File: src/rtl/bitstream_word_packer_if.sv
// Stream-input and memory-write bundle for bitstream_word_packer.
// slave = packer side, master = producer/memory side.
interface bitstream_word_packer_if #(
  parameter int unsigned ADDR_W = 16
);
  logic [3:0]        in_byte_count;
  logic [31:0]       in_data;
  logic              flush;
  logic              start;
  logic [ADDR_W-1:0] start_addr;
  logic              mem_ready;
  logic              mem_wr_en;
  logic [ADDR_W-1:0] mem_addr;
  logic [31:0]       mem_wr_data;
  logic [3:0]        mem_byte_en;
  logic              busy;
  logic              done;
  logic              overflow;
  logic              bad_count;
  logic [31:0]       byte_total;

  modport slave (
    input  in_byte_count, in_data, flush, start, start_addr, mem_ready,
    output mem_wr_en, mem_addr, mem_wr_data, mem_byte_en,
           busy, done, overflow, bad_count, byte_total
  );

  modport master (
    output in_byte_count, in_data, flush, start, start_addr, mem_ready,
    input  mem_wr_en, mem_addr, mem_wr_data, mem_byte_en,
           busy, done, overflow, bad_count, byte_total
  );
endinterface

File: src/rtl/bitstream_word_packer.sv
// Repacks 0..4 MSB-first bytes per cycle into aligned 32-bit words, buffers them
// in a FIFO and writes them out under backpressure. Option: BITSTREAM_WORD_PACKER_LE_EN.
module bitstream_word_packer #(
  parameter int unsigned ADDR_W     = 16,
  parameter int unsigned FIFO_DEPTH = 8
) (
  input  logic                    clock,
  input  logic                    reset,
  bitstream_word_packer_if.slave  bus
);
  localparam int unsigned PTR_W = $clog2(FIFO_DEPTH);

  typedef enum logic [1:0] {S_RUN, S_PAD, S_DRAIN, S_DONE} state_t;

  state_t            r_state, w_state_nxt;
  logic [23:0]       r_stage, w_stage_nxt;
  logic [1:0]        r_stage_cnt, w_stage_cnt_nxt;
  logic [35:0]       r_fifo [FIFO_DEPTH];
  logic [PTR_W:0]    r_wptr, r_rptr;
  logic [ADDR_W-1:0] r_addr;
  logic              r_overflow, r_bad;
  logic [31:0]       r_total;

  logic [3:0]        w_n;
  logic              w_take, w_bad;
  logic [31:0]       w_mask;
  logic [55:0]       w_cat;
  logic [2:0]        w_sum;
  logic              w_push, w_pop, w_wr, w_drop;
  logic [35:0]       w_push_word, w_head;
  logic [PTR_W:0]    w_count;
  logic              w_empty, w_full;

  assign w_n     = bus.in_byte_count;
  assign w_take  = (r_state == S_RUN) && (w_n != 4'd0) && (w_n <= 4'd4);
  assign w_bad   = (r_state == S_RUN) && (w_n > 4'd4);
  assign w_count = r_wptr - r_rptr;
  assign w_empty = (r_wptr == r_rptr);
  assign w_full  = (w_count == (PTR_W+1)'(FIFO_DEPTH));
  assign w_pop   = !w_empty && bus.mem_ready;
  // A full FIFO still accepts when it is popped the same cycle.
  assign w_wr    = w_push && (!w_full || w_pop);
  assign w_drop  = w_push && w_full && !w_pop;
  assign w_sum   = {1'b0, r_stage_cnt} + w_n[2:0];

  always_comb begin
    w_mask = '0;
    case (w_n)
      4'd1:    w_mask = 32'hFF00_0000;
      4'd2:    w_mask = 32'hFFFF_0000;
      4'd3:    w_mask = 32'hFFFF_FF00;
      4'd4:    w_mask = 32'hFFFF_FFFF;
      default: w_mask = '0;
    endcase
  end

  // Staged bytes sit at the top; the new bytes land right after them.
  assign w_cat = {r_stage, 32'h0} | ({bus.in_data & w_mask, 24'h0} >> {r_stage_cnt, 3'b000});

  always_comb begin
    w_state_nxt     = r_state;
    w_stage_nxt     = r_stage;
    w_stage_cnt_nxt = r_stage_cnt;
    w_push          = 1'b0;
    w_push_word     = '0;
    case (r_state)
      S_RUN: begin
        if (w_take) begin
          if (w_sum >= 3'd4) begin
            w_push          = 1'b1;
            w_push_word     = {w_cat[55:24], 4'b1111};
            w_stage_nxt     = w_cat[23:0];
            w_stage_cnt_nxt = 2'(w_sum - 3'd4);
          end else begin
            w_stage_nxt     = w_cat[55:32];
            w_stage_cnt_nxt = w_sum[1:0];
          end
        end
        if (bus.flush) w_state_nxt = S_PAD;
      end
      S_PAD: begin
        if (r_stage_cnt != 2'd0) begin
          w_push = 1'b1;
          case (r_stage_cnt)
            2'd1:    w_push_word = {r_stage, 8'h00, 4'b1000};
            2'd2:    w_push_word = {r_stage, 8'h00, 4'b1100};
            default: w_push_word = {r_stage, 8'h00, 4'b1110};
          endcase
        end
        w_stage_nxt     = '0;
        w_stage_cnt_nxt = '0;
        w_state_nxt     = S_DRAIN;
      end
      S_DRAIN: begin
        // Leave as the last entry pops so done follows the final write directly.
        if (w_empty || (w_count == (PTR_W+1)'(1) && w_pop)) w_state_nxt = S_DONE;
      end
      default: w_state_nxt = S_RUN;
    endcase
  end

  always_ff @(posedge clock) begin
    if (reset) begin
      r_state     <= S_RUN;
      r_stage     <= '0;
      r_stage_cnt <= '0;
      r_wptr      <= '0;
      r_rptr      <= '0;
      r_addr      <= '0;
      r_overflow  <= 1'b0;
      r_bad       <= 1'b0;
      r_total     <= '0;
    end else if (bus.start) begin
      r_state     <= S_RUN;
      r_stage     <= '0;
      r_stage_cnt <= '0;
      r_wptr      <= '0;
      r_rptr      <= '0;
      r_addr      <= bus.start_addr;
      r_overflow  <= 1'b0;
      r_bad       <= 1'b0;
      r_total     <= '0;
    end else begin
      r_state     <= w_state_nxt;
      r_stage     <= w_stage_nxt;
      r_stage_cnt <= w_stage_cnt_nxt;
      if (w_wr)   r_wptr <= r_wptr + 1'b1;
      if (w_pop) begin
        r_rptr <= r_rptr + 1'b1;
        r_addr <= r_addr + 1'b1;
      end
      if (w_drop) r_overflow <= 1'b1;
      if (w_bad)  r_bad <= 1'b1;
      if (w_take) r_total <= r_total + {28'h0, w_n};
    end
  end

  always_ff @(posedge clock) begin
    if (w_wr) r_fifo[r_wptr[PTR_W-1:0]] <= w_push_word;
  end

  assign w_head        = r_fifo[r_rptr[PTR_W-1:0]];
  assign bus.mem_wr_en = !w_empty;
  assign bus.mem_addr  = r_addr;
`ifdef BITSTREAM_WORD_PACKER_LE_EN
  assign bus.mem_wr_data = {w_head[11:4], w_head[19:12], w_head[27:20], w_head[35:28]};
  assign bus.mem_byte_en = {w_head[0], w_head[1], w_head[2], w_head[3]};
`else
  assign bus.mem_wr_data = w_head[35:4];
  assign bus.mem_byte_en = w_head[3:0];
`endif
  assign bus.busy       = (r_state != S_RUN);
  assign bus.done       = (r_state == S_DONE);
  assign bus.overflow   = r_overflow;
  assign bus.bad_count  = r_bad;
  assign bus.byte_total = r_total;
endmodule

File: src/flat_wrapper.sv
// flat-port wrapper written by rule: the top's interface ports become plain ports
module bitstream_word_packer_flat 
#(
  parameter int unsigned ADDR_W     = 16,
  parameter int unsigned FIFO_DEPTH = 8
)
  (clock, reset, bus_in_byte_count, bus_in_data, bus_flush, bus_start, bus_start_addr, bus_mem_ready, bus_mem_wr_en, bus_mem_addr, bus_mem_wr_data, bus_mem_byte_en, bus_busy, bus_done, bus_overflow, bus_bad_count, bus_byte_total);
  bitstream_word_packer_if #(.ADDR_W(ADDR_W)) bus_i ();
  input  logic clock;
  input  logic reset;
  input wire logic [$bits(bus_i.in_byte_count)-1:0] bus_in_byte_count;
  input wire logic [$bits(bus_i.in_data)-1:0] bus_in_data;
  input wire logic [$bits(bus_i.flush)-1:0] bus_flush;
  input wire logic [$bits(bus_i.start)-1:0] bus_start;
  input wire logic [$bits(bus_i.start_addr)-1:0] bus_start_addr;
  input wire logic [$bits(bus_i.mem_ready)-1:0] bus_mem_ready;
  output wire logic [$bits(bus_i.mem_wr_en)-1:0] bus_mem_wr_en;
  output wire logic [$bits(bus_i.mem_addr)-1:0] bus_mem_addr;
  output wire logic [$bits(bus_i.mem_wr_data)-1:0] bus_mem_wr_data;
  output wire logic [$bits(bus_i.mem_byte_en)-1:0] bus_mem_byte_en;
  output wire logic [$bits(bus_i.busy)-1:0] bus_busy;
  output wire logic [$bits(bus_i.done)-1:0] bus_done;
  output wire logic [$bits(bus_i.overflow)-1:0] bus_overflow;
  output wire logic [$bits(bus_i.bad_count)-1:0] bus_bad_count;
  output wire logic [$bits(bus_i.byte_total)-1:0] bus_byte_total;
  assign bus_i.in_byte_count = bus_in_byte_count;
  assign bus_i.in_data = bus_in_data;
  assign bus_i.flush = bus_flush;
  assign bus_i.start = bus_start;
  assign bus_i.start_addr = bus_start_addr;
  assign bus_i.mem_ready = bus_mem_ready;
  assign bus_mem_wr_en = bus_i.mem_wr_en;
  assign bus_mem_addr = bus_i.mem_addr;
  assign bus_mem_wr_data = bus_i.mem_wr_data;
  assign bus_mem_byte_en = bus_i.mem_byte_en;
  assign bus_busy = bus_i.busy;
  assign bus_done = bus_i.done;
  assign bus_overflow = bus_i.overflow;
  assign bus_bad_count = bus_i.bad_count;
  assign bus_byte_total = bus_i.byte_total;
  bitstream_word_packer #(.ADDR_W(ADDR_W), .FIFO_DEPTH(FIFO_DEPTH)) u_core (.clock(clock), .reset(reset), .bus(bus_i));
endmodule
File: config.mk
export PLATFORM = asap7
export DESIGN_NAME = bitstream_word_packer_flat
export DESIGN_NICKNAME = d
export VERILOG_FILES = /design/src/rtl/bitstream_word_packer_if.sv /design/src/rtl/bitstream_word_packer.sv /design/src/flat_wrapper.sv
export SDC_FILE = /design/constraint.sdc
export NUM_CORES = 1
export LEC_CHECK = 0
export BUFFER_PORTS_ARGS = -buffer_cell BUFx2_ASAP7_75t_R
export CORE_UTILIZATION = 30
export CORNER = BC
export DETAILED_ROUTE_END_ITERATION = 12
export MAX_ROUTING_LAYER = M5
export PLACE_DENSITY = 0.51
export SYNTH_ARGS = -nofsm -noshare
export SYNTH_HDL_FRONTEND = slang
export SYNTH_SLANG_ARGS = --single-unit
File: constraint.sdc
# times in ps, capacitances in fF
create_clock -name clock -period 465 [get_ports clock]
set_input_delay 93 -clock clock [delete_from_list [all_inputs] [get_ports clock]]
set_output_delay 93 -clock clock [all_outputs]
set_load 0.5 [all_outputs]
File: asap7_excerpts/config.mk
# Excerpt of asap7/config.mk
# The design's config.mk overrides what is set with ?=.
export DONT_USE_CELLS          = *x1p*_ASAP7* *xp*_ASAP7*
export DONT_USE_CELLS          += SDF* ICG*
export MIN_ROUTING_LAYER       ?= M2
export MIN_CLK_ROUTING_LAYER   ?= M4
export MAX_ROUTING_LAYER       ?= M7
File: asap7_excerpts/tech.lef
# Excerpt of asap7/lef/asap7_tech_1x_201209.lef
LAYER M1
  TYPE ROUTING ;
  DIRECTION VERTICAL ;
  PITCH 0.036 ;
  WIDTH 0.018 ;
END M1
LAYER M2
  TYPE ROUTING ;
  DIRECTION HORIZONTAL ;
  WIDTH 0.018 ;
  PITCH 0.045 0.036 ;
END M2
LAYER M3
  TYPE ROUTING ;
  DIRECTION VERTICAL ;
  PITCH 0.036 ;
  WIDTH 0.018 ;
END M3
LAYER M4
  TYPE ROUTING ;
  DIRECTION HORIZONTAL ;
  PITCH 0.048 ;
  WIDTH 0.024 ;
END M4
LAYER M5
  TYPE ROUTING ;
  DIRECTION VERTICAL ;
  PITCH 0.048 ;
  WIDTH 0.024 ;
END M5
LAYER M6
  TYPE ROUTING ;
  DIRECTION HORIZONTAL ;
  PITCH 0.064 ;
  WIDTH 0.032 ;
END M6
LAYER M7
  TYPE ROUTING ;
  DIRECTION VERTICAL ;
  PITCH 0.064 ;
  WIDTH 0.032 ;
  TYPE ROUTING ;
  DIRECTION VERTICAL ;
END M7
# Excerpt of asap7/lef/asap7sc7p5t_28_R_1x_220121a.lef
SITE asap7sc7p5t
  CLASS CORE ;
  SIZE 0.054 BY 0.270 ;
END asap7sc7p5t
File: asap7_excerpts/setRC.tcl
# Excerpt of asap7/setRC.tcl
# Resistance in kohm and capacitance in fF, per um of wire. Final timing uses extracted values instead.
set_layer_rc -layer M2 -resistance 4.62311E-02 -capacitance 1.84542E-01
set_layer_rc -layer M3 -resistance 3.63251E-02 -capacitance 1.53955E-01
set_layer_rc -layer M4 -resistance 2.03083E-02 -capacitance 1.89434E-01
set_layer_rc -layer M5 -resistance 1.93005E-02 -capacitance 1.71593E-01
set_layer_rc -layer M6 -resistance 1.18619E-02 -capacitance 1.76146E-01
set_layer_rc -layer M7 -resistance 1.25311E-02 -capacitance 1.47030E-01
set_wire_rc -signal -resistance 3.23151E-02 -capacitance 1.73323E-01
set_wire_rc -clock -resistance 5.13971E-02 -capacitance 1.44549E-01
File: asap7_excerpts/cells.lib
/* Excerpt of the cell library that the flow read, with its values unchanged. Cells: for some kinds
   of gate, the type with the most total area after synthesis of run 1. Some cells of the worst
   setup path after layout of run 1 are included. Delay tables are given for some arcs of that path,
   cut to the rows and columns near its slews and loads. Where several tables fit an arc's edges,
   the slowest sets its delay; tables that set no delay on this path are left out. All files have
   the units and conditions of the first. Other cells, attributes and tables are omitted. */
/* asap7/lib/NLDM/asap7sc7p5t_INVBUF_RVT_FF_nldm_220122.lib.gz */
library (asap7sc7p5t_INVBUF_RVT_FF_nldm_211120) {
  delay_model : table_lookup;
  capacitive_load_unit (1,ff);
  leakage_power_unit : "1pW";
  time_unit : "1ps";
  voltage_unit : "1V";
  nom_temperature : 0;
  nom_voltage : 0.77;
  operating_conditions (PVT_0P77V_0C) {
    process : 1;
    temperature : 0;
    voltage : 0.77;
  }
  lu_table_template (delay_template_7x7_x1) {
    variable_1 : input_net_transition;
    variable_2 : total_output_net_capacitance;
  }
  cell (BUFx2_ASAP7_75t_R) {
    area : 0.0729;
    pin (Y) {
      direction : output;
      function : "A";
      max_capacitance : 92.16;
      timing () {
        related_pin : "A";
        timing_sense : positive_unate;
        timing_type : combinational;
        cell_fall (delay_template_7x7_x1) {
          index_1 ("5, 10");
          index_2 ("1.44, 2.88");
          values ( \
            "13.3951, 15.6055", \
            "15.033, 17.2451" \
          );
        }
      }
    }
    pin (A) {
      direction : input;
      capacitance : 0.577042;
      rise_capacitance : 0.577042;
      fall_capacitance : 0.576706;
    }
  }
  cell (BUFx6f_ASAP7_75t_R) {
    area : 0.1458;
    pin (Y) {
      direction : output;
      function : "A";
      max_capacitance : 184.32;
      timing () {
        related_pin : "A";
        timing_sense : positive_unate;
        timing_type : combinational;
        cell_fall (delay_template_7x7_x1) {
          index_1 ("80, 160");
          index_2 ("46.08, 92.16");
          values ( \
            "46.4456, 64.7215", \
            "55.8543, 74.0139" \
          );
        }
      }
    }
    pin (A) {
      direction : input;
      capacitance : 1.33316;
      rise_capacitance : 1.33316;
      fall_capacitance : 1.32962;
    }
  }
}
/* asap7/lib/NLDM/asap7sc7p5t_OA_RVT_FF_nldm_211120.lib.gz */
library (asap7sc7p5t_OA_RVT_FF_nldm_211120) {
  lu_table_template (delay_template_7x7_x1) {
    variable_1 : input_net_transition;
    variable_2 : total_output_net_capacitance;
  }
  cell (OA211x2_ASAP7_75t_R) {
    area : 0.11664;
    pin (Y) {
      direction : output;
      function : "(A1 * B * C) + (A2 * B * C)";
      max_capacitance : 92.16;
      timing () {
        related_pin : "B";
        timing_sense : positive_unate;
        timing_type : combinational;
        when : "(A1 * A2 * C)";
        cell_fall (delay_template_7x7_x1) {
          index_1 ("80, 160");
          index_2 ("1.44, 2.88, 5.76");
          values ( \
            "48.6831, 51.7503, 56.5542", \
            "65.2794, 68.6959, 73.9071" \
          );
        }
      }
    }
    pin (A1) {
      direction : input;
      capacitance : 0.541166;
      rise_capacitance : 0.536639;
      fall_capacitance : 0.541166;
    }
    pin (A2) {
      direction : input;
      capacitance : 0.570419;
      rise_capacitance : 0.570067;
      fall_capacitance : 0.570419;
    }
    pin (B) {
      direction : input;
      capacitance : 0.437017;
      rise_capacitance : 0.437017;
      fall_capacitance : 0.430291;
    }
    pin (C) {
      direction : input;
      capacitance : 0.447261;
      rise_capacitance : 0.447261;
      fall_capacitance : 0.439142;
    }
  }
  cell (OA21x2_ASAP7_75t_R) {
    area : 0.10206;
    leakage_power () {
      value : 118.393;
    }
    pin (Y) {
      direction : output;
      function : "(A1 * B) + (A2 * B)";
      max_capacitance : 92.16;
      timing () {
        related_pin : "B";
        timing_sense : positive_unate;
        timing_type : combinational;
        when : "(A1 * A2)";
        cell_fall (delay_template_7x7_x1) {
          index_1 ("5, 10, 20");
          index_2 ("1.44, 2.88");
          values ( \
            "12.4677, 14.5516", \
            "14.1352, 16.1933", \
            "17.1927, 19.2881" \
          );
        }
      }
    }
    pin (A1) {
      direction : input;
      capacitance : 0.618357;
      rise_capacitance : 0.61012;
      fall_capacitance : 0.618357;
    }
    pin (A2) {
      direction : input;
      capacitance : 0.64849;
      rise_capacitance : 0.64849;
      fall_capacitance : 0.648421;
    }
    pin (B) {
      direction : input;
      capacitance : 0.636321;
      rise_capacitance : 0.636321;
      fall_capacitance : 0.629252;
    }
  }
}
/* asap7/lib/NLDM/asap7sc7p5t_SIMPLE_RVT_FF_nldm_211120.lib.gz */
library (asap7sc7p5t_SIMPLE_RVT_FF_nldm_250407) {
  lu_table_template (delay_template_7x7) {
    variable_1 : input_net_transition;
    variable_2 : total_output_net_capacitance;
  }
  cell (NAND2x1_ASAP7_75t_R) {
    area : 0.08748;
    cell_leakage_power : 73.0228;
    leakage_power () {
      value : 73.0228;
    }
    pin (Y) {
      direction : output;
      function : "(!A) + (!B)";
      max_capacitance : 46.08;
    }
    pin (A) {
      direction : input;
      capacitance : 1.07898;
      rise_capacitance : 1.07898;
      fall_capacitance : 1.04531;
    }
    pin (B) {
      direction : input;
      capacitance : 1.08055;
      rise_capacitance : 1.07894;
      fall_capacitance : 1.08055;
    }
  }
  cell (OR3x1_ASAP7_75t_R) {
    area : 0.08748;
    pin (Y) {
      direction : output;
      function : "(A) + (B) + (C)";
      max_capacitance : 46.08;
      timing () {
        related_pin : "B";
        timing_sense : positive_unate;
        timing_type : combinational;
        cell_fall (delay_template_7x7) {
          index_1 ("10, 20, 40");
          index_2 ("0.72, 1.44, 2.88");
          values ( \
            "20.2748, 22.8326, 27.0857", \
            "22.4748, 25.0305, 29.2927", \
            "25.9875, 28.6273, 33.0291" \
          );
        }
      }
    }
    pin (A) {
      direction : input;
      capacitance : 0.653695;
      rise_capacitance : 0.653695;
      fall_capacitance : 0.652467;
    }
    pin (B) {
      direction : input;
      capacitance : 0.613187;
      rise_capacitance : 0.60146;
      fall_capacitance : 0.613187;
    }
    pin (C) {
      direction : input;
      capacitance : 0.646268;
      rise_capacitance : 0.633163;
      fall_capacitance : 0.646268;
    }
  }
}
/* asap7/lib/NLDM/asap7sc7p5t_SEQ_RVT_FF_nldm_220123.lib */
library (asap7sc7p5t_SEQ_RVT_FF_nldm_220123) {
  lu_table_template (delay_template_7x7) {
    variable_1 : input_net_transition;
    variable_2 : total_output_net_capacitance;
  }
  cell (DFFHQNx1_ASAP7_75t_R) {
    area : 0.2916;
    leakage_power () {
      value : 150.698;
    }
    pin (QN) {
      direction : output;
      function : "IQN";
      max_capacitance : 46.08;
    }
    pin (CLK) {
      direction : input;
      capacitance : 0.52201;
      rise_capacitance : 0.517449;
      fall_capacitance : 0.52201;
    }
    pin (D) {
      direction : input;
      capacitance : 0.62135;
      rise_capacitance : 0.62135;
      fall_capacitance : 0.619256;
    }
    ff (IQN,IQNN) {
      clocked_on : "CLK";
      next_state : "!D";
    }
  }
  cell (DFFHQNx3_ASAP7_75t_R) {
    area : 0.32076;
    pin (QN) {
      direction : output;
      function : "IQN";
      max_capacitance : 92.16;
      timing () {
        related_pin : "CLK";
        timing_sense : non_unate;
        timing_type : rising_edge;
        cell_fall (delay_template_7x7) {
          index_1 ("10, 20");
          index_2 ("11.52, 23.04, 46.08, 92.16");
          values ( \
            "64.429, 77.0307, 97.8487, 135.27", \
            "67.1793, 79.7628, 100.596, 138.019" \
          );
        }
      }
    }
    pin (CLK) {
      direction : input;
      capacitance : 0.522174;
      rise_capacitance : 0.518012;
      fall_capacitance : 0.522174;
    }
    pin (D) {
      direction : input;
      capacitance : 0.621641;
      rise_capacitance : 0.621641;
      fall_capacitance : 0.619516;
    }
    ff (IQN,IQNN) {
      clocked_on : "CLK";
      next_state : "!D";
    }
  }
}
# [Use of the excerpt's cells after synthesis of run 1]
[synth_cell_usage] cell_type="DFFHQNx1" n=377 area_um2=109.933
[synth_cell_usage] cell_type="NAND2x1" n=417 area_um2=36.479
[synth_cell_usage] cell_type="OA21x2" n=316 area_um2=32.251
[synth_cell_usage] cell_type="OA211x2" n=137 area_um2=15.980
[synth_cell_usage] cell_type="BUFx2" n=152 area_um2=11.081
[synth_cell_usage] cell_type="OR3x1" n=67 area_um2=5.861
[synth_cell_usage] cell_type="BUFx6f" n=10 area_um2=1.458
[synth_cell_usage] cell_type="types not in the excerpt (29)" n=762 area_um2=68.861
[synth_cell_usage] cell_type="all cells" n=2238 area_um2=281.904

# [Slew, load and delay along the final worst setup path of run 1]
# Extracted parasitics: loads include the wires, and delays are computed at the effective capacitance, not at the whole load.
[layout_launch] kind="register -> output" launch_clk_at_ps=72.8
[layout_arcs] cell_type="DFFHQNx3" arc="CLK->QN" edge_in_out="rise->fall" wire_delay_in_ps=0.0 in_slew_ps=13.4 fanout=31 load_fF=30.43 arc_delay_ps=78.6
[layout_arcs] cell_type="BUFx6f" arc="A->Y" edge_in_out="fall->fall" wire_delay_in_ps=11.4 in_slew_ps=84.1 fanout=54 load_fF=47.41 arc_delay_ps=33.1
[layout_arcs] cell_type="OA211x2" arc="B->Y" edge_in_out="fall->fall" wire_delay_in_ps=42.7 in_slew_ps=137.6 fanout=1 load_fF=0.72 arc_delay_ps=59.0
[layout_arcs] cell_type="OR3x1" arc="B->Y" edge_in_out="fall->fall" wire_delay_in_ps=0.1 in_slew_ps=13.1 fanout=1 load_fF=0.73 arc_delay_ps=21.0
[layout_arcs] cell_type="OA21x2" arc="B->Y" edge_in_out="fall->fall" wire_delay_in_ps=0.1 in_slew_ps=10.4 fanout=1 load_fF=1.42 arc_delay_ps=14.1
[layout_arcs] cell_type="BUFx2" arc="A->Y" edge_in_out="fall->fall" wire_delay_in_ps=0.3 in_slew_ps=9.7 fanout=1 load_fF=0.86 arc_delay_ps=14.0
[layout_path_end] arrival_ps=347.2 required_time_ps=372.0 slack_ps=24.8

==> results of run 1 <==
==> final cells by class <==
| class | instances | area (um^2) | area share (%) |
|---|---|---|---|
| clock buffer | 39 | 9.35 | 3.11 |
| inverter | 196 | 8.65 | 2.88 |
| multi-input combinational | 1485 | 149 | 49.6 |
| sequential | 377 | 110 | 36.6 |
| tap | 283 | 8.25 | 2.75 |
| timing repair buffer | 188 | 15.1 | 5.04 |
==> cells by family (layout without fill, tap and decap cells) <==
| logic type | count (synthesis) | count (layout) |
|---|---|---|
| compound gates | 710 | 710 |
| xor+xnor | 38 | 38 |
| fa+ha+maj | 5 | 5 |
| buf+inv | 376 | 423 |
| flops | 377 | 377 |
| simple gates | 732 | 732 |
==> sequential cells by signal (all words and copies together), names as in the netlist, named ones only <==
name                   flops
u_core.r_state             2
u_core.r_wptr              4
u_core.r_rptr              4
u_core.bus.mem_addr       16
u_core.bus.bad_count       1
u_core.bus.overflow        1
u_core.r_stage_cnt         2
u_core.r_fifo            288
u_core.r_stage            24
u_core.bus.byte_total     32
==> per-layer routing <==
metal / GRT usage [%] / wire length [um]
M5: 0.785 / 99
M7: - / 0
M4: 1.60 / 477
M6: - / 0
M3: 14.3 / 3100
M2: 19.5 / 3120
==> critical path, cell delays in order (launching register included) <==
cell	delay, ps
DFFHQNx3	79
BUFx6f	33
OA211x2	59
OR3x1	21
OA21x2	14
BUFx2	14
==> through the flow <==
stage | cells | area [um^2]
2_1_floorplan | 2238 | 282
6_report | 2568 | 301
3_5_place_dp | 2529 | 291
4_1_cts | 2568 | 301
3_3_place_gp | 2529 | 291
5_1_grt | 2568 | 301
==> timing repair <==
action	in CTS	in global routing
resized for setup	1	0
setup buffers	0	0
endpoints found under the setup margin	36	0
==> cells in the final DEF (no fill, tap or decap), drive strengths merged, types with 45 or more instances in the layout <==
cell type	netlist	layout
NOR2	48	48
BUF	180	227
OA21	316	316
AND2	61	61
OAI21	59	59
OR2	45	45
AO21	106	106
AND3	52	52
OA211	137	137
INV	196	196
DFFHQN	377	377
NAND2	417	417
OR3	67	67
==> power breakdown <==
part / internal (mW) / switching, mW / total [mW]
Clock: 0.549 / 0.451 / 1.00
Combinational: 0.262 / 0.167 / 0.429
Sequential: 1.34 / 0.0567 / 1.39
Total: 2.15 / 0.674 / 2.82
==> how the worst min path moves through the flow <==
stage | startpoint | end | slack [ps] | cells past startpoint
6_report | bus_start_addr[14] | u_core.bus.mem_addr[14] | 32 | 2
5_1_grt | bus_start_addr[14] | u_core.bus.mem_addr[14] | 28 | 2
4_1_cts | bus_start_addr[14] | u_core.bus.mem_addr[14] | 26 | 2
3_5_place_dp | u_core.r_fifo[6][3] | u_core.r_fifo[6][3] | 34 | 1
3_3_place_gp | u_core.r_fifo[6][3] | u_core.r_fifo[6][3] | 34 | 1
2_1_floorplan | u_core.r_fifo[6][3] | u_core.r_fifo[6][3] | 33 | 1
==> flow_metrics.py, run 1 <==
metrics = {
    "clock_network": {
        "h-tree-depth": 1,
        "cts_tree": "done",
        "cts.sinks": 377,
        "clk_pin_slew_worst_paths_ps": 13,
        "clockRootBuffer": "BUFx8",
        "clock_latency_ps": 73,
        "cts_made_buffers": 22,
        "clockBufferDepth": 3,
        "cts_hold_buffers": 0,
    },
    "yosys": {
        "synth_comb_area_leader": "compound AO/OA/AOI/OAI gates",
        "syn_area_um2": 282,
        "synthAdderAreaFrac_pct": 0.310,
        "yosysSeqAreaShare_pct": 39.0,
        "yosys.area_share.simple_pct": 23.1,
        "synth.most_common_cell": "NAND2x1",
        "synth_cell_types": 36,
        "ys_seq_elements": 377,
        "synth_top_cell_by_area": "DFFHQNx1",
        "netlist.area_leader.share_pct": 39.0,
        "ys_warn_count": 1,
        "synthTopCellsByCount": "NAND2x1 (417), DFFHQNx1 (377), OA21x2 (316)",
        "synth-main-ff-cell": "DFFHQNx1",
        "synth_xor_area_share_pct": 2.17,
        "postSynthCellCount": 2238,
        "synthTopCellsByArea": "DFFHQNx1 (39%), NAND2x1 (13%), OA21x2 (11%)",
        "synth_area_per_cell_um2": 0.126,
        "synth_compound_area_share_pct": 27.3,
        "synthesis.nets": 2298,
        "postSynth.asyncResetShare_pct": 0,
    },
    "placed_design": {
        "gp_congestion": 0.603,
        "port_buffers": 145,
        "pre_cts_slack_ps": 46.0,
        "dp_hpwl_um": 4650,
    },
    "setup_path": {
        "cp-end-kind": "output pin",
        "crit_path_max_fanout": 54,
        "arrival_ps": 347,
        "crit_end": "bus_mem_wr_data[20]",
        "worstSetupPathType": "register to output pin",
        "worstReg2RegEnd": "u_core.r_fifo[4][26]",
        "required_ps": 372,
        "ff2ff_path_depth": 10,
        "rrSetupSlack_ps": 80,
        "rr_startpoint": "u_core.r_stage_cnt[1]",
        "startpoint_type": "register",
    },
    "sta": {
        "period_share_pct": 94.7,
        "final_max_slew_viol_count": 0,
        "tightest_slew_ps": 168,
        "rsz0062_at_grt": "no",
        "fin_hold_ws_ps": 31.5,
        "fmax_mhz": 2270,
        "slew_headroom_pct": 47.4,
        "skew_ps": 8.66,
        "hold_viol_final": 0,
        "fin_crit_ps": 440,
        "worst_slack_ps": 24.8,
        "final.setup.tns_ps": 0,
        "setup_violations": 0,
    },
    "layout": {
        "num_antenna_cells": 0,
        "fin_nets": 2330,
        "fillCellCount": 4332,
        "areaGrowthSynthToFinish_pct": 6.64,
        "utilization_pct": 32.2,
        "drive_above_1_share_pct": 36.8,
    },
    "pwr": {
        "power_mw": 2.82,
        "powerDensity_nw_per_um2": 9390,
        "cellLeakagePower_nw": 210,
        "vdd_drop_max_v": 0.00341,
    },
    "route": {
        "drc": 0,
        "via_per_inst": 7.61,
        "drt_wl_total_um": 6800,
        "drt_iter0_markers": 399,
        "wl_per_cell_um": 2.65,
        "first_pass_iters": 4,
        "ant_nets": 0,
        "num_vias": 19540,
    },
    "floorplan": {
        "core_area_um2": 934,
        "rows": 113,
        "io_pins": 146,
        "die_h_um": 32.7,
        "initial_core_util_pct": 30.2,
        "fp.dieW_um": 32.7,
        "dieArea_um2": 1070,
    },
    "global_route": {
        "grt_overflow_total": 0,
        "grt_max_degree": 69,
        "track_usage_pct": 9.67,
        "grt_pass1_vias": 17702,
        "grt_pass1_wl_um": 10200,
    },
    "outcome": {
        "status": "completed",
    },
    "worst_hold_path": {
        "min_path_type": "input pin to register",
    },
    "run": {
        "drv_cap": 0,
    },
}
Power figures use the tool's default switching activity.
==> run 2, diff against run 1 <==
--- a/config.mk
+++ b/config.mk
@@ -6,11 +6,13 @@
 export NUM_CORES = 1
 export LEC_CHECK = 0
 export BUFFER_PORTS_ARGS = -buffer_cell BUFx2_ASAP7_75t_R
+export CELL_PAD_IN_SITES_DETAIL_PLACEMENT = 2
+export CELL_PAD_IN_SITES_GLOBAL_PLACEMENT = 2
 export CORE_UTILIZATION = 30
 export CORNER = BC
 export DETAILED_ROUTE_END_ITERATION = 12
 export MAX_ROUTING_LAYER = M5
-export PLACE_DENSITY = 0.51
+export PLACE_DENSITY = 0.68
 export SYNTH_ARGS = -nofsm -noshare
 export SYNTH_HDL_FRONTEND = slang
 export SYNTH_SLANG_ARGS = --single-unit
==> flow_metrics.py, run 2 (same netlist as run 1, synthesis figures left out) <==
metrics = {
    "global_route": {
        "track_usage_pct": 10.4,
        "grt_max_degree": 70,
        "grt_pass1_wl_um": 11000,
        "grt_pass1_vias": 19311,
        "grt_overflow_total": 0,
    },
    "clock_network": {
        "clockBufferDepth": 3,
        "cts_made_buffers": 23,
        "h-tree-depth": 1,
        "cts_tree": "done",
        "cts_resized": 0,
        "cts.sinks": 377,
        "cts_setup_buffers": 0,
        "clk_pin_slew_worst_paths_ps": 14,
        "clock_latency_ps": 72,
        "clockRootBuffer": "BUFx8",
        "cts_hold_buffers": 0,
    },
    "sta": {
        "fmax_mhz": 2390,
        "final_max_slew_viol_count": 0,
        "hold_viol_final": 0,
        "period_share_pct": 89.9,
        "rsz0062_at_grt": "no",
        "setup_violations": 0,
        "tightest_slew_ps": 168,
        "skew_ps": 8.41,
        "slew_headroom_pct": 47.5,
        "fin_crit_ps": 418,
        "final.setup.tns_ps": 0,
    },
    "setup_path": {
        "cp-end-kind": "output pin",
        "ff2ff_path_depth": 11,
        "rr_startpoint": "u_core.r_stage_cnt[1]",
        "crit_path_max_fanout": 43,
        "startpoint_type": "register",
        "arrival_ps": 325,
        "worstReg2RegEnd": "u_core.r_fifo[7][26]",
        "required_ps": 372,
        "rrSetupSlack_ps": 101,
        "worstSetupPathType": "register to output pin",
    },
    "floorplan": {
        "die_h_um": 32.7,
        "rows": 113,
        "fp.dieW_um": 32.7,
        "initial_core_util_pct": 30.2,
        "io_pins": 146,
        "dieArea_um2": 1070,
        "core_area_um2": 934,
    },
    "layout": {
        "final_common_cell": "NAND2x1",
        "areaGrowthSynthToFinish_pct": 7.43,
        "layout_common_cells": "NAND2x1 (417), DFFHQNx1 (375), OA21x2 (316)",
        "fillCellCount": 5111,
        "largest_register_ff_count": 288,
        "num_antenna_cells": 0,
        "final_cell_area_um2": 303,
        "fin_nets": 2333,
        "drive_above_1_share_pct": 36.9,
    },
    "route": {
        "drt_iter0_markers": 395,
        "wl_per_cell_um": 2.84,
        "ant_nets": 0,
        "drt_wl_total_um": 7310,
        "num_vias": 19727,
        "via_per_inst": 7.67,
        "first_pass_iters": 4,
        "drc": 0,
    },
    "worst_hold_path": {
        "hold_depth": 2,
        "min_path_type": "input pin to register",
        "hp-start": "bus_start_addr[14]",
        "holdPathEnd": "u_core.bus.mem_addr[14]",
    },
    "placed_design": {
        "dp_hpwl_um": 5120,
        "dpl_cell_area_um2": 292,
        "port_buffers": 145,
        "gp_congestion": 0.594,
    },
    "pwr": {
        "powerDensity_nw_per_um2": 9610,
        "cellLeakagePower_nw": 213,
        "vdd_drop_max_v": 0.00355,
    },
    "run": {
        "drv_cap": 0,
    },
    "outcome": {
        "status": "completed",
    },
}
-- run 2: how the worst max path moves through the flow --
stage / from / slack, ps / cells after the start / to
floorplan: bus_in_byte_count[0] / 90 / 13 / u_core.r_fifo[2][31]
global placement: bus_in_byte_count[0] / 51 / 11 / u_core.r_fifo[4][11]
detailed placement: bus_in_byte_count[0] / 45 / 11 / u_core.r_fifo[4][10]
CTS: register / 43 / 6 / bus_mem_wr_data[14]
global route: register / 32 / 6 / bus_mem_wr_data[2]
finish: register / 47 / 5 / bus_mem_wr_data[1]
-- run 2: cell type report --
type	instances	area, um^2	area share, %
multi-input cells	1485	149	49.3
flip-flops and latches	377	110	36.3
repair buffers	190	15.7	5.19
clock buffers	32	9.45	3.12
inverters	196	8.63	2.85
well taps	283	8.25	2.72
clock inverters	9	1.57	0.520
-- run 2: stage by stage --
| stage | hold WS [ps] | total power, mW | std cells | setup slack, ps | utilization [%] |
|---|---|---|---|---|---|
| final | 32.8 | 2.91 | 2572 | 47.0 | 32.4 |
| after global routing | 25.7 | 2.98 | 2572 | 31.8 | 32.4 |
| after CTS | 24.9 | 2.93 | 2572 | 42.8 | 32.4 |
| after detailed placement | 33.9 | 1.87 | 2531 | 45.3 | 31.2 |
| after global placement | 33.6 | 1.87 | 2531 | 50.5 | 31.2 |
| after floorplan | 32.7 | 1.77 | 2238 | 90.1 | - |
-- run 2: worst max-delay path, cell delays in order (launching register included) --
cell	delay [ps]
DFFHQNx3	72
BUFx3	42
OA211x2	47
OR3x1	21
OA21x2	15
BUFx2	14
-- run 2: metal layers --
layer,vias to the layer above,wire length [um],track usage (%),part of all wire [%]
M2,11441,3390,20.5,46
M5,0,113,1.04,1.5
M1,7574,-,-,-
M3,616,3450,16.2,47
M6,0,0,-,0
M4,96,346,1.05,4.7
M7,-,0,-,0
-- run 2: where the power goes --
group | total [mW] | switching, mW | leakage (nW) | internal, mW
Clock | 1.08 | 0.486 | 10.3 | 0.598
Combinational | 0.433 | 0.170 | 144 | 0.262
Sequential | 1.39 | 0.0572 | 58.4 | 1.34
Total | 2.91 | 0.714 | 213 | 2.20
==> run 3, diff against run 2 <==
--- a/config.mk
+++ b/config.mk
@@ -13,6 +13,7 @@
 export DETAILED_ROUTE_END_ITERATION = 12
 export MAX_ROUTING_LAYER = M5
 export PLACE_DENSITY = 0.68
+export RECOVER_POWER = 25
 export SYNTH_ARGS = -nofsm -noshare
 export SYNTH_HDL_FRONTEND = slang
 export SYNTH_SLANG_ARGS = --single-unit
==> flow_metrics.py, run 3 (same netlist as run 1, synthesis figures left out) <==
metrics = {
    "outcome": {
        "status": "completed",
    },
    "sta": {
        "rsz0062_at_grt": "no",
        "hold_viol_final": 0,
        "final.setup.tns_ps": 0,
        "fmax_mhz": 2390,
        "slew_headroom_pct": 47.5,
        "tightest_slew_ps": 168,
        "setup_violations": 0,
        "final_max_slew_viol_count": 0,
        "period_share_pct": 90.1,
        "worst_slack_ps": 45.8,
        "fin_crit_ps": 419,
        "skew_ps": 8.93,
        "fin_hold_ws_ps": 32.5,
    },
    "worst_hold_path": {
        "min_path_type": "input pin to register",
        "hold_depth": 2,
    },
    "clock_network": {
        "cts_tree": "done",
        "cts_hold_buffers": 0,
        "clock_latency_ps": 73,
        "cts_resized": 0,
        "clockBufferDepth": 3,
        "cts_setup_buffers": 0,
        "cts.sinks": 377,
        "h-tree-depth": 1,
        "clockRootBuffer": "BUFx8",
        "clk_pin_slew_worst_paths_ps": 14,
        "cts_made_buffers": 23,
    },
    "layout": {
        "num_antenna_cells": 0,
        "fin_nets": 2333,
        "final_cell_area_um2": 303,
        "largest_register_ff_count": 288,
        "areaGrowthSynthToFinish_pct": 7.38,
        "drive_above_1_share_pct": 36.8,
        "layout_common_cells": "NAND2x1 (417), DFFHQNx1 (375), OA21x2 (316)",
        "utilization_pct": 32.4,
        "fin_cells": 2572,
        "fillCellCount": 5114,
        "final_common_cell": "NAND2x1",
    },
    "pwr": {
        "seqPwrFrac_pct": 47.9,
        "cellLeakagePower_nw": 212,
        "comb_power_share_pct": 14.9,
        "switching_share_pct": 24.5,
        "powerDensity_nw_per_um2": 9610,
        "p_switching_mw": 0.714,
        "power_mw": 2.91,
        "vdd_drop_max_v": 0.00356,
        "power_frac_clock_pct": 37.3,
        "intPower_mw": 2.20,
    },
    "floorplan": {
        "io_pins": 146,
        "rows": 113,
        "initial_core_util_pct": 30.2,
        "die_h_um": 32.7,
        "dieArea_um2": 1070,
        "fp.dieW_um": 32.7,
        "core_area_um2": 934,
    },
    "setup_path": {
        "startpoint_type": "register",
        "critical_path.slowest_cell": "DFFHQNx3",
        "path_cells": "BUFx3 > OA211x2 > OR3x1 > OA21x2 > BUFx2",
        "arrival_ps": 326,
        "crit_path_max_fanout": 43,
        "critPathMaxStageDelay_ps": 72,
        "ff2ff_path_depth": 11,
        "cp_num_cells": 5,
        "required_ps": 372,
        "cp.buffers_inverters": 2,
        "cp-end-kind": "output pin",
        "worstSetupPathType": "register to output pin",
        "critPathTopFamily": "flip-flops",
    },
    "route": {
        "wl_m2_um": 3380,
        "via_per_inst": 7.66,
        "drt_iter0_markers": 403,
        "drt_wl_total_um": 7300,
        "wl_m3_um": 3450,
        "first_pass_iters": 4,
        "num_vias": 19690,
        "wl_per_cell_um": 2.84,
        "ant_nets": 0,
        "m4_length_um": 355,
        "drc": 0,
    },
    "placed_design": {
        "dp_hpwl_um": 5120,
        "gp_congestion": 0.594,
        "dpl_cell_area_um2": 292,
        "dp.cells": 2531,
        "port_buffers": 145,
        "pre_cts_slack_ps": 45.3,
    },
    "run": {
        "drv_cap": 0,
    },
    "global_route": {
        "grt_pass1_vias": 19311,
        "grt_pass1_wl_um": 11000,
        "grt_overflow_total": 0,
        "track_usage_pct": 10.4,
        "grt_max_degree": 70,
    },
}
## run 3: final timing paths
kind	endpoint	startpoint	slack, ps
max	bus_mem_wr_data[1]	register	46
min	u_core.bus.mem_addr[14]	bus_start_addr[14]	33
max reg2reg	u_core.r_fifo[7][26]	u_core.r_stage_cnt[1]	101
min reg2reg	u_core.r_fifo[6][3]	u_core.r_fifo[6][3]	34
## run 3: power groups by stage
| stage | Sequential, mW | Combinational [mW] | Clock [mW] |
|---|---|---|---|
| detailed placement | 1.43 | 0.438 | 0 |
| global placement | 1.43 | 0.433 | 0 |
| finish | 1.39 | 0.432 | 1.08 |
| floorplan | 1.43 | 0.341 | 0 |
| CTS | 1.39 | 0.439 | 1.10 |
| global route | 1.39 | 0.457 | 1.13 |
## run 3: final cells by class
type                       count  area [um^2]  share of cell area [%]
clock buffer                  32         9.45                    3.12
clock inverter                 9         1.57                   0.520
inverter                     196         8.59                    2.84
multi-input combinational   1485          149                    49.3
sequential                   377          110                    36.3
tap                          283         8.25                    2.73
timing repair buffer         190         15.7                    5.18
## run 3: worst register-to-register path, stage delays in order (launching register included)
cell and delay (ps):
DFFHQNx1 36, BUFx3 23, INVx1 19, FAx1 29
XOR2x2 27, OR5x1 38, AND2x4 27, OR4x1 33
AO21x2 42, BUFx6f 33, NAND2x1 29, OA21x2 17
## run 3: layer usage
metal	vias to the layer above	global-route usage, %	part of all wire [%]
M3	650	16.2	47
M4	98	1.05	4.9
M6	0	-	0
M2	11368	20.5	46
M7	-	-	0
M5	0	1.04	1.6
M1	7574	-	-
